==> config.mk <==
export PLATFORM = asap7
export DESIGN_NAME = hazard_forward_unit
export DESIGN_NICKNAME = d
export VERILOG_FILES = /design/src/rtl/hazard_forward_unit.sv
export SDC_FILE = /design/constraint.sdc
export NUM_CORES = 1
export LEC_CHECK = 0
export BUFFER_PORTS_ARGS = -buffer_cell BUFx2_ASAP7_75t_R
export CAP_MARGIN = 40
export CORE_ASPECT_RATIO = 0.8
export CORE_MARGIN = 1.2
export CORE_UTILIZATION = 45
export CORNER = TC
export DETAILED_ROUTE_END_ITERATION = 12
export PLACE_DENSITY = 0.82
export RECOVER_POWER = 100
export SYNTH_ARGS = -nofsm -noshare
export SYNTH_HDL_FRONTEND = slang
export SYNTH_SLANG_ARGS = --single-unit
==> constraint.sdc <==
# times in ps, capacitances in fF
create_clock -name clk_i -period 900 [get_ports clk_i]
set_input_delay 180 -clock clk_i [delete_from_list [all_inputs] [get_ports clk_i]]
set_output_delay 180 -clock clk_i [all_outputs]
set_load 10 [all_outputs]
==> src/rtl/hazard_forward_unit.sv <==
// Hazard detection and operand bypass beside decode: tracks in-flight destinations over DEPTH
// stages, forwards the youngest ready result and stalls decode on unready results or hold_i.
// Optional build macro HAZARD_PERF_EN adds saturating stall / forward performance counters.
module hazard_forward_unit #(
    parameter int unsigned  DATA_W     = 32,
    parameter int unsigned  REG_ADDR_W = 5,
    parameter int unsigned  DEPTH      = 3,
    localparam int unsigned SEL_W      = $clog2(DEPTH + 1)
) (
    input  logic                      clk_i,
    input  logic                      rst_i,
    input  logic                      rd_en1_i,
    input  logic                      rd_en2_i,
    input  logic [REG_ADDR_W-1:0]     rnum1_i,
    input  logic [REG_ADDR_W-1:0]     rnum2_i,
    input  logic [DATA_W-1:0]         rf_data1_i,
    input  logic [DATA_W-1:0]         rf_data2_i,
    input  logic                      issue_valid_i,
    input  logic                      issue_we_i,
    input  logic                      issue_is_load_i,
    input  logic [REG_ADDR_W-1:0]     issue_wnum_i,
    input  logic [DEPTH-1:0]          res_valid_i,
    input  logic [DEPTH*DATA_W-1:0]   res_data_i,
    input  logic                      hold_i,
    output logic [DATA_W-1:0]         fwd_data1_o,
    output logic [DATA_W-1:0]         fwd_data2_o,
    output logic [SEL_W-1:0]          fwd_sel1_o,
    output logic [SEL_W-1:0]          fwd_sel2_o,
    output logic                      stall_o,
    output logic [31:0]               perf_stall_cnt_o,
    output logic [31:0]               perf_fwd_cnt_o
);

    localparam int unsigned CNT_W = 32;

    // In-flight slot tracking; index 0 is execute, DEPTH-1 is writeback.
    logic [DEPTH-1:0]                 slot_valid_q, slot_valid_d;
    logic [DEPTH-1:0]                 slot_we_q,    slot_we_d;
    logic [DEPTH-1:0]                 slot_load_q,  slot_load_d;
    logic [DEPTH-1:0][REG_ADDR_W-1:0] slot_wnum_q,  slot_wnum_d;

    logic [DEPTH-1:0] match1_c, match2_c;
    logic [DEPTH-1:0] win1_c,   win2_c;
    logic             wait1_c,  wait2_c;
    logic             stall_c;

    // Select code of a one-hot winner: 0 = register file, k+1 = slot k.
    function automatic logic [SEL_W-1:0] win_sel(input logic [DEPTH-1:0] win);
        logic [SEL_W-1:0] sel;
        sel = '0;
        for (int k = 0; k < int'(DEPTH); k++) begin
            if (win[k]) sel = SEL_W'(k + 1);
        end
        return sel;
    endfunction

    function automatic logic [DATA_W-1:0] win_data(input logic [DEPTH-1:0]        win,
                                                   input logic [DEPTH*DATA_W-1:0] res,
                                                   input logic [DATA_W-1:0]       rf);
        logic [DATA_W-1:0] data;
        data = rf;
        for (int k = 0; k < int'(DEPTH); k++) begin
            if (win[k]) data = res[k*DATA_W +: DATA_W];
        end
        return data;
    endfunction

    // Per-slot destination match for both sources; register 0 never matches.
    always_comb begin
        match1_c = '0;
        match2_c = '0;
        for (int k = 0; k < int'(DEPTH); k++) begin
            match1_c[k] = rd_en1_i && (rnum1_i != '0) && slot_valid_q[k] && slot_we_q[k]
                          && (slot_wnum_q[k] == rnum1_i);
            match2_c[k] = rd_en2_i && (rnum2_i != '0) && slot_valid_q[k] && slot_we_q[k]
                          && (slot_wnum_q[k] == rnum2_i);
        end
    end

    // Lowest set bit isolates the youngest producer.
    always_comb begin
        win1_c  = match1_c & (~match1_c + DEPTH'(1));
        win2_c  = match2_c & (~match2_c + DEPTH'(1));
        wait1_c = |(win1_c & ~res_valid_i);
        wait2_c = |(win2_c & ~res_valid_i);
        stall_c = hold_i | wait1_c | wait2_c;
    end

    always_comb begin
        fwd_sel1_o  = win_sel(win1_c);
        fwd_sel2_o  = win_sel(win2_c);
        fwd_data1_o = win_data(win1_c, res_data_i, rf_data1_i);
        fwd_data2_o = win_data(win2_c, res_data_i, rf_data2_i);
        stall_o     = stall_c;
    end

    // Hold freezes everything; a dependency stall shifts but injects a bubble into execute.
    always_comb begin
        slot_valid_d = slot_valid_q;
        slot_we_d    = slot_we_q;
        slot_load_d  = slot_load_q;
        slot_wnum_d  = slot_wnum_q;
        if (!hold_i) begin
            for (int k = int'(DEPTH) - 1; k > 0; k--) begin
                slot_valid_d[k] = slot_valid_q[k-1];
                slot_we_d[k]    = slot_we_q[k-1];
                slot_load_d[k]  = slot_load_q[k-1];
                slot_wnum_d[k]  = slot_wnum_q[k-1];
            end
            if (stall_c) begin
                slot_valid_d[0] = 1'b0;
                slot_we_d[0]    = 1'b0;
                slot_load_d[0]  = 1'b0;
                slot_wnum_d[0]  = '0;
            end else begin
                slot_valid_d[0] = issue_valid_i;
                slot_we_d[0]    = issue_we_i;
                slot_load_d[0]  = issue_is_load_i;
                slot_wnum_d[0]  = issue_wnum_i;
            end
        end
    end

    always_ff @(posedge clk_i or posedge rst_i) begin
        if (rst_i) begin
            slot_valid_q <= '0;
            slot_we_q    <= '0;
            slot_load_q  <= '0;
            slot_wnum_q  <= '0;
        end else begin
            slot_valid_q <= slot_valid_d;
            slot_we_q    <= slot_we_d;
            slot_load_q  <= slot_load_d;
            slot_wnum_q  <= slot_wnum_d;
        end
    end

    // Debug visibility: a decode operand waiting on an in-flight load.
    load_use_seen: cover property (@(posedge clk_i) disable iff (rst_i)
        |((win1_c | win2_c) & slot_load_q & ~res_valid_i));

`ifdef HAZARD_PERF_EN
    logic [CNT_W-1:0] stall_cnt_q, stall_cnt_d;
    logic [CNT_W-1:0] fwd_cnt_q,   fwd_cnt_d;
    logic             fwd_event_c;

    // Saturating event counters.
    always_comb begin
        fwd_event_c = !stall_c && issue_valid_i && ((fwd_sel1_o != '0) || (fwd_sel2_o != '0));
        stall_cnt_d = stall_cnt_q;
        fwd_cnt_d   = fwd_cnt_q;
        if (stall_c && (stall_cnt_q != '1)) stall_cnt_d = stall_cnt_q + CNT_W'(1);
        if (fwd_event_c && (fwd_cnt_q != '1)) fwd_cnt_d = fwd_cnt_q + CNT_W'(1);
    end

    always_ff @(posedge clk_i or posedge rst_i) begin
        if (rst_i) begin
            stall_cnt_q <= '0;
            fwd_cnt_q   <= '0;
        end else begin
            stall_cnt_q <= stall_cnt_d;
            fwd_cnt_q   <= fwd_cnt_d;
        end
    end

    assign perf_stall_cnt_o = stall_cnt_q;
    assign perf_fwd_cnt_o   = fwd_cnt_q;
`else
    assign perf_stall_cnt_o = '0;
    assign perf_fwd_cnt_o   = '0;
`endif

endmodule
# After elaboration in Yosys (flattened, before gate mapping)
# Index checks and enable logic that the tools add are counted.
# word_totals
register_bits,21
in_bits,186
wordCells,61
# classes
add_sub_neg,2
eq_ne,6
muxes,15
bitwise_logic,9
n_reduce_logical,24
# ops
cell,count
32-bit two-way mux,6
5-bit equality test,6
1-bit logical AND,20
3-bit bitwise AND,4
5-bit nonzero test,2
3-bit NOT,3
2-bit two-way mux,4
3-bit by 1-bit adder with 3-bit output (second input constant),2
3-bit OR reduction,2
5-bit two-way mux,1
1-bit two-way mux,4
1-bit OR,2

# Depth between registers and ports, before layout
# depth
depth_word,13
depth_mapped,8
depth_no_buf,6

# Least setup slack after synthesis
# No wires, ideal clock.
# synth_timing
path_type,input to output
start,input rnum1_i[3]
end,output fwd_data1_o[14]
arrival_ps,443.7
required_time_ps,720.0
setup_slack_ps,276.3
stages,8
n_path_buf,2
path_cell_list,XNOR2x2 -> OR4x1 -> OR5x1 -> NOR3x1 -> BUFx6f -> BUFx6f -> AOI211x1 -> AO21x1
# synth_via
elab_chain_len,11
# synth_rtl
item,line,rtl
"start, declared",14,"input logic [REG_ADDR_W-1:0] rnum1_i,"
5-bit nonzero test,73,match1_c[k] = rd_en1_i && (rnum1_i != '0) && slot_valid_q[k] && slot_we_q[k]
1-bit logical AND (3 in a row),73,
1-bit logical AND,74,&& (slot_wnum_q[k] == rnum1_i);
3-bit NOT,82,win1_c = match1_c & (~match1_c + DEPTH'(1));
3-bit by 1-bit adder with 3-bit output,82,
3-bit bitwise AND *,82,
32-bit two-way mux (2 in a row),63,if (win[k]) data = res[k*DATA_W +: DATA_W];
32-bit two-way mux *,63,
"end, declared",25,"output logic [DATA_W-1:0] fwd_data1_o,"
# Every way passes the cells marked *; elsewhere a longest branch is shown, timed or not.

# Worst setup path in the final report
# layout_timing
start,input rnum2_i[0]
end,output fwd_data2_o[29]
# layout_via
elab_chain_len,11
# layout_rtl
item,line,rtl
"start, declared",15,"input logic [REG_ADDR_W-1:0] rnum2_i,"
5-bit nonzero test,75,match2_c[k] = rd_en2_i && (rnum2_i != '0) && slot_valid_q[k] && slot_we_q[k]
1-bit logical AND (3 in a row),75,
1-bit logical AND,76,&& (slot_wnum_q[k] == rnum2_i);
3-bit NOT,83,win2_c = match2_c & (~match2_c + DEPTH'(1));
3-bit by 1-bit adder with 3-bit output,83,
3-bit bitwise AND *,83,
32-bit two-way mux (2 in a row),63,
32-bit two-way mux *,63,
"end, declared",26,"output logic [DATA_W-1:0] fwd_data2_o,"
# Marked as above.

==> results.py <==
metrics = {
    "logic_synthesis": {
        "synth_top_area_share_pct": 12.2,
        "netlist_instances": 618,
        "synth.most_common_cell": "BUFx2",
        "yosysUniqueCellTypes": 36,
        "synth_common_cells": "111 x BUFx2, 70 x AO21x1, 66 x AND3x1, 42 x INVx1, 40 x AOI21x1",
        "synth_area_leader_cell": "BUFx2",
        "netlist_top_cells_area": "BUFx2 12%, DFFASRHQNx1 12%, AO21x1 9.2%",
        "yosysSeqAreaShare_pct": 12.0,
        "synth_area_um2": 66.6,
        "yosysWarnings": 1,
        "synth_ff_type": "DFFASRHQNx1",
        "ys_ff_latch": 21,
        "syn_avg_cell_area_um2": 0.108,
        "async_reset_ff_share_pct": 100,
    },
    "timing": {
        "slew-limit-headroom_pct": 44.2,
        "clock_skew_ps": 3.25,
        "finalHoldViolations": 0,
        "final.setup.tns_ps": 0,
        "finalCriticalPeriod_ps": 798,
        "grt_setup_unrepaired": "false",
        "finalMaxSlewViolations": 0,
        "fin_crit_sh_pct": 88.7,
        "worst_slew_pin_slew_ps": 179,
        "setup-violations-final": 0,
        "max_clock_freq_mhz": 1250,
    },
    "die": {
        "pin_count": 319,
        "core_area_um2": 143,
        "die_w_um": 16.0,
        "die_h_um": 13.3,
        "dieArea_um2": 212,
        "start_util_pct": 46.6,
        "rows": 39,
    },
    "routing": {
        "viasPerCell": 7.57,
        "drt_pass1_iterations": 4,
        "dr_total_vias": 7047,
        "antenna_left": 0,
        "totalWireLength_um": 2310,
        "dr.first_iter.drc_count": 195,
        "wl_per_cell_um": 2.48,
        "drc": 0,
    },
    "grt": {
        "grt_pass1_vias": 6417,
        "grt_first_pass_wirelength_um": 3470,
        "gr-usage-all-layers_pct": 12.5,
        "overflow": 0,
        "grt_start_max_net_pins": 58,
    },
    "pwr": {
        "p_per_area_nw_per_um2": 1910,
        "leakage_nw": 62.7,
        "ir_drop_uv": 647,
    },
    "clocking": {
        "cts_made_buffers": 3,
        "cts_max_path_buffers": 2,
        "cts_tree": "done",
        "h-tree-depth": 1,
        "cts_sinks": 21,
        "clk_latency_ps": 54,
        "cts_setup_buffers": 0,
        "post_cts_resized": 0,
        "cts-root-buf": "BUFx4",
        "cts_hold_buf": 0,
        "clk_pin_slew_ps": 24,
    },
    "final_layout": {
        "area_growth_pct": 24.7,
        "drive_gt1_share_pct": 45.1,
        "final_nets": 1040,
        "final_util_pct": 58.1,
        "antennaDiodeCount": 0,
    },
    "worst_setup_path": {
        "crit_required_ps": 720,
        "critPathKind": "input pin to output port",
        "crit_path_end_kind": "output port",
        "crit_cells": 9,
        "cp-start-kind": "input pin",
        "max_stage_delay_ps": 67,
        "critPathBufInv": 4,
        "worst_r2r_path_depth": 7,
        "crit_arrival_ps": 618,
        "critical_path_peak_fanout": 34,
        "path_cells": "BUFx2 > OR5x1 > AND2x2 > BUFx2 > AND4x1 > AND3x1 > BUFx2 > AO21x2 > BUFx2",
        "cp_slowest_cell": "AND4x1",
        "cpLargestDelayFamily": "buffers and inverters",
        "path_common_cell": "BUFx2",
    },
    "place": {
        "gp_congestion": 0.568,
        "numPortBuffers": 253,
        "hpwl_um": 1810,
    },
    "min_path": {
        "hp-class": "flop to flop",
        "holdPathStages": 1,
    },
    "run_status": {
        "status": "complete, no violations",
    },
    "job": {
        "cap_violations": 0,
    },
}
-- state kept, by name, summed over array words and instances, names as in the netlist --
register,flops
slot_valid_q,3
slot_wnum_q,15
slot_we_q,3
-- worst paths after layout --
check / from / to / slack, ps
setup / recovery: rnum2_i[0] / fwd_data2_o[29] / 102
hold reg to reg: slot_we_q[1] / slot_we_q[2] / 65
hold / removal: slot_we_q[1] / slot_we_q[2] / 65
min in group asynchronous: rst_i / slot_wnum_q[4] / 164
setup reg to reg: slot_wnum_q[9] / slot_valid_q[0] / 436
max in group asynchronous: rst_i / slot_we_q[1] / 702
-- power by group --
group	internal (W)	total, W	leakage (nW)	switching (W)
clock network	0.00000660	0.0000156	0.460	0.00000903
logic	0.0000406	0.000111	58.4	0.0000706
registers	0.0000268	0.0000318	3.81	0.00000497
total	0.0000740	0.000159	62.7	0.0000846
-- worst register-to-register path: cells and delay by family (launching register included) --
kind,cells,stage delay (ps)
AND/OR/NAND/NOR,2,135
AO/OA/AOI/OAI,3,125
flip-flops,1,89
buffers and inverters,1,76
XOR/XNOR,1,33
-- layout by cell type (no fill, tap or decap), types with 2 or more instances in the layout --
master	synthesis	layout
BUFx2	111	260
AO21x1	70	70
AND3x1	66	66
TIELOx1	1	64
INVx1	42	42
AOI21x1	40	40
AND4x1	35	35
AOI211x1	33	33
OA211x2	33	33
OR3x1	32	32
AO21x2	29	29
DFFASRHQNx1	21	21
TIEHIx1	1	21
NAND2x1	17	17
XOR2x2	16	16
AND2x2	10	10
XNOR2x2	8	8
OA21x2	8	8
BUFx3	4	8
AO32x1	7	7
OR5x1	5	5
NOR2x1	4	4
XNOR2x1	4	4
OR2x2	3	3
BUFx4	0	3
OR4x1	2	2
AND5x1	2	2
-- metal layers --
layer | global-route usage, % | part of all wire, % | wire, µm | up-vias
M1 | - | - | - | 2567
M2 | 29.4 | 34 | 788 | 3539
M3 | 22.9 | 41 | 957 | 760
M4 | 4.06 | 17 | 382 | 181
M5 | 4.70 | 7.8 | 180 | 0
M6 | 0 | 0 | 0 | 0
M7 | 0 | 0 | 0 | -
-- kinds of logic (layout without fill, tap and decap cells) --
logic type	Yosys count	after routing	share of synthesized area (%)
AOI/OAI and AO/OA	222	222	38.0
and+or+nand+nor	182	182	25.8
buffers and inverters	163	315	17.3
xor gates and xnor gates	28	28	6.83
DFF	21	21	12.0
other	2	85	0.131
-- cell type report --
class	count	area (µm²)
multi-input combinational	432	47.0
clock buffer	3	0.306
fill	868	59.7
tie	85	3.72
tap	78	2.27
clock inverter	1	0.0875
inverter	42	1.84
timing repair buffer	269	19.8
sequential	21	7.96
-- through the flow --
step | cells | instance area [µm²] | worst slack (ps) | hold slack, ps | power [W]
global route | 931 | 83.0 | 88.0 | 66.7 | 0.000163
global placement | 927 | 82.7 | 138 | 65.3 | 0.000143
CTS | 931 | 83.1 | 141 | 65.0 | 0.000158
detailed placement | 927 | 82.7 | 141 | 66.2 | 0.000143
floorplan | 701 | 70.2 | 276 | 62.2 | 0.000120
finish | 931 | 83.0 | 102 | 65.2 | 0.000159
No activity file was read; power rests on OpenSTA's default activity.
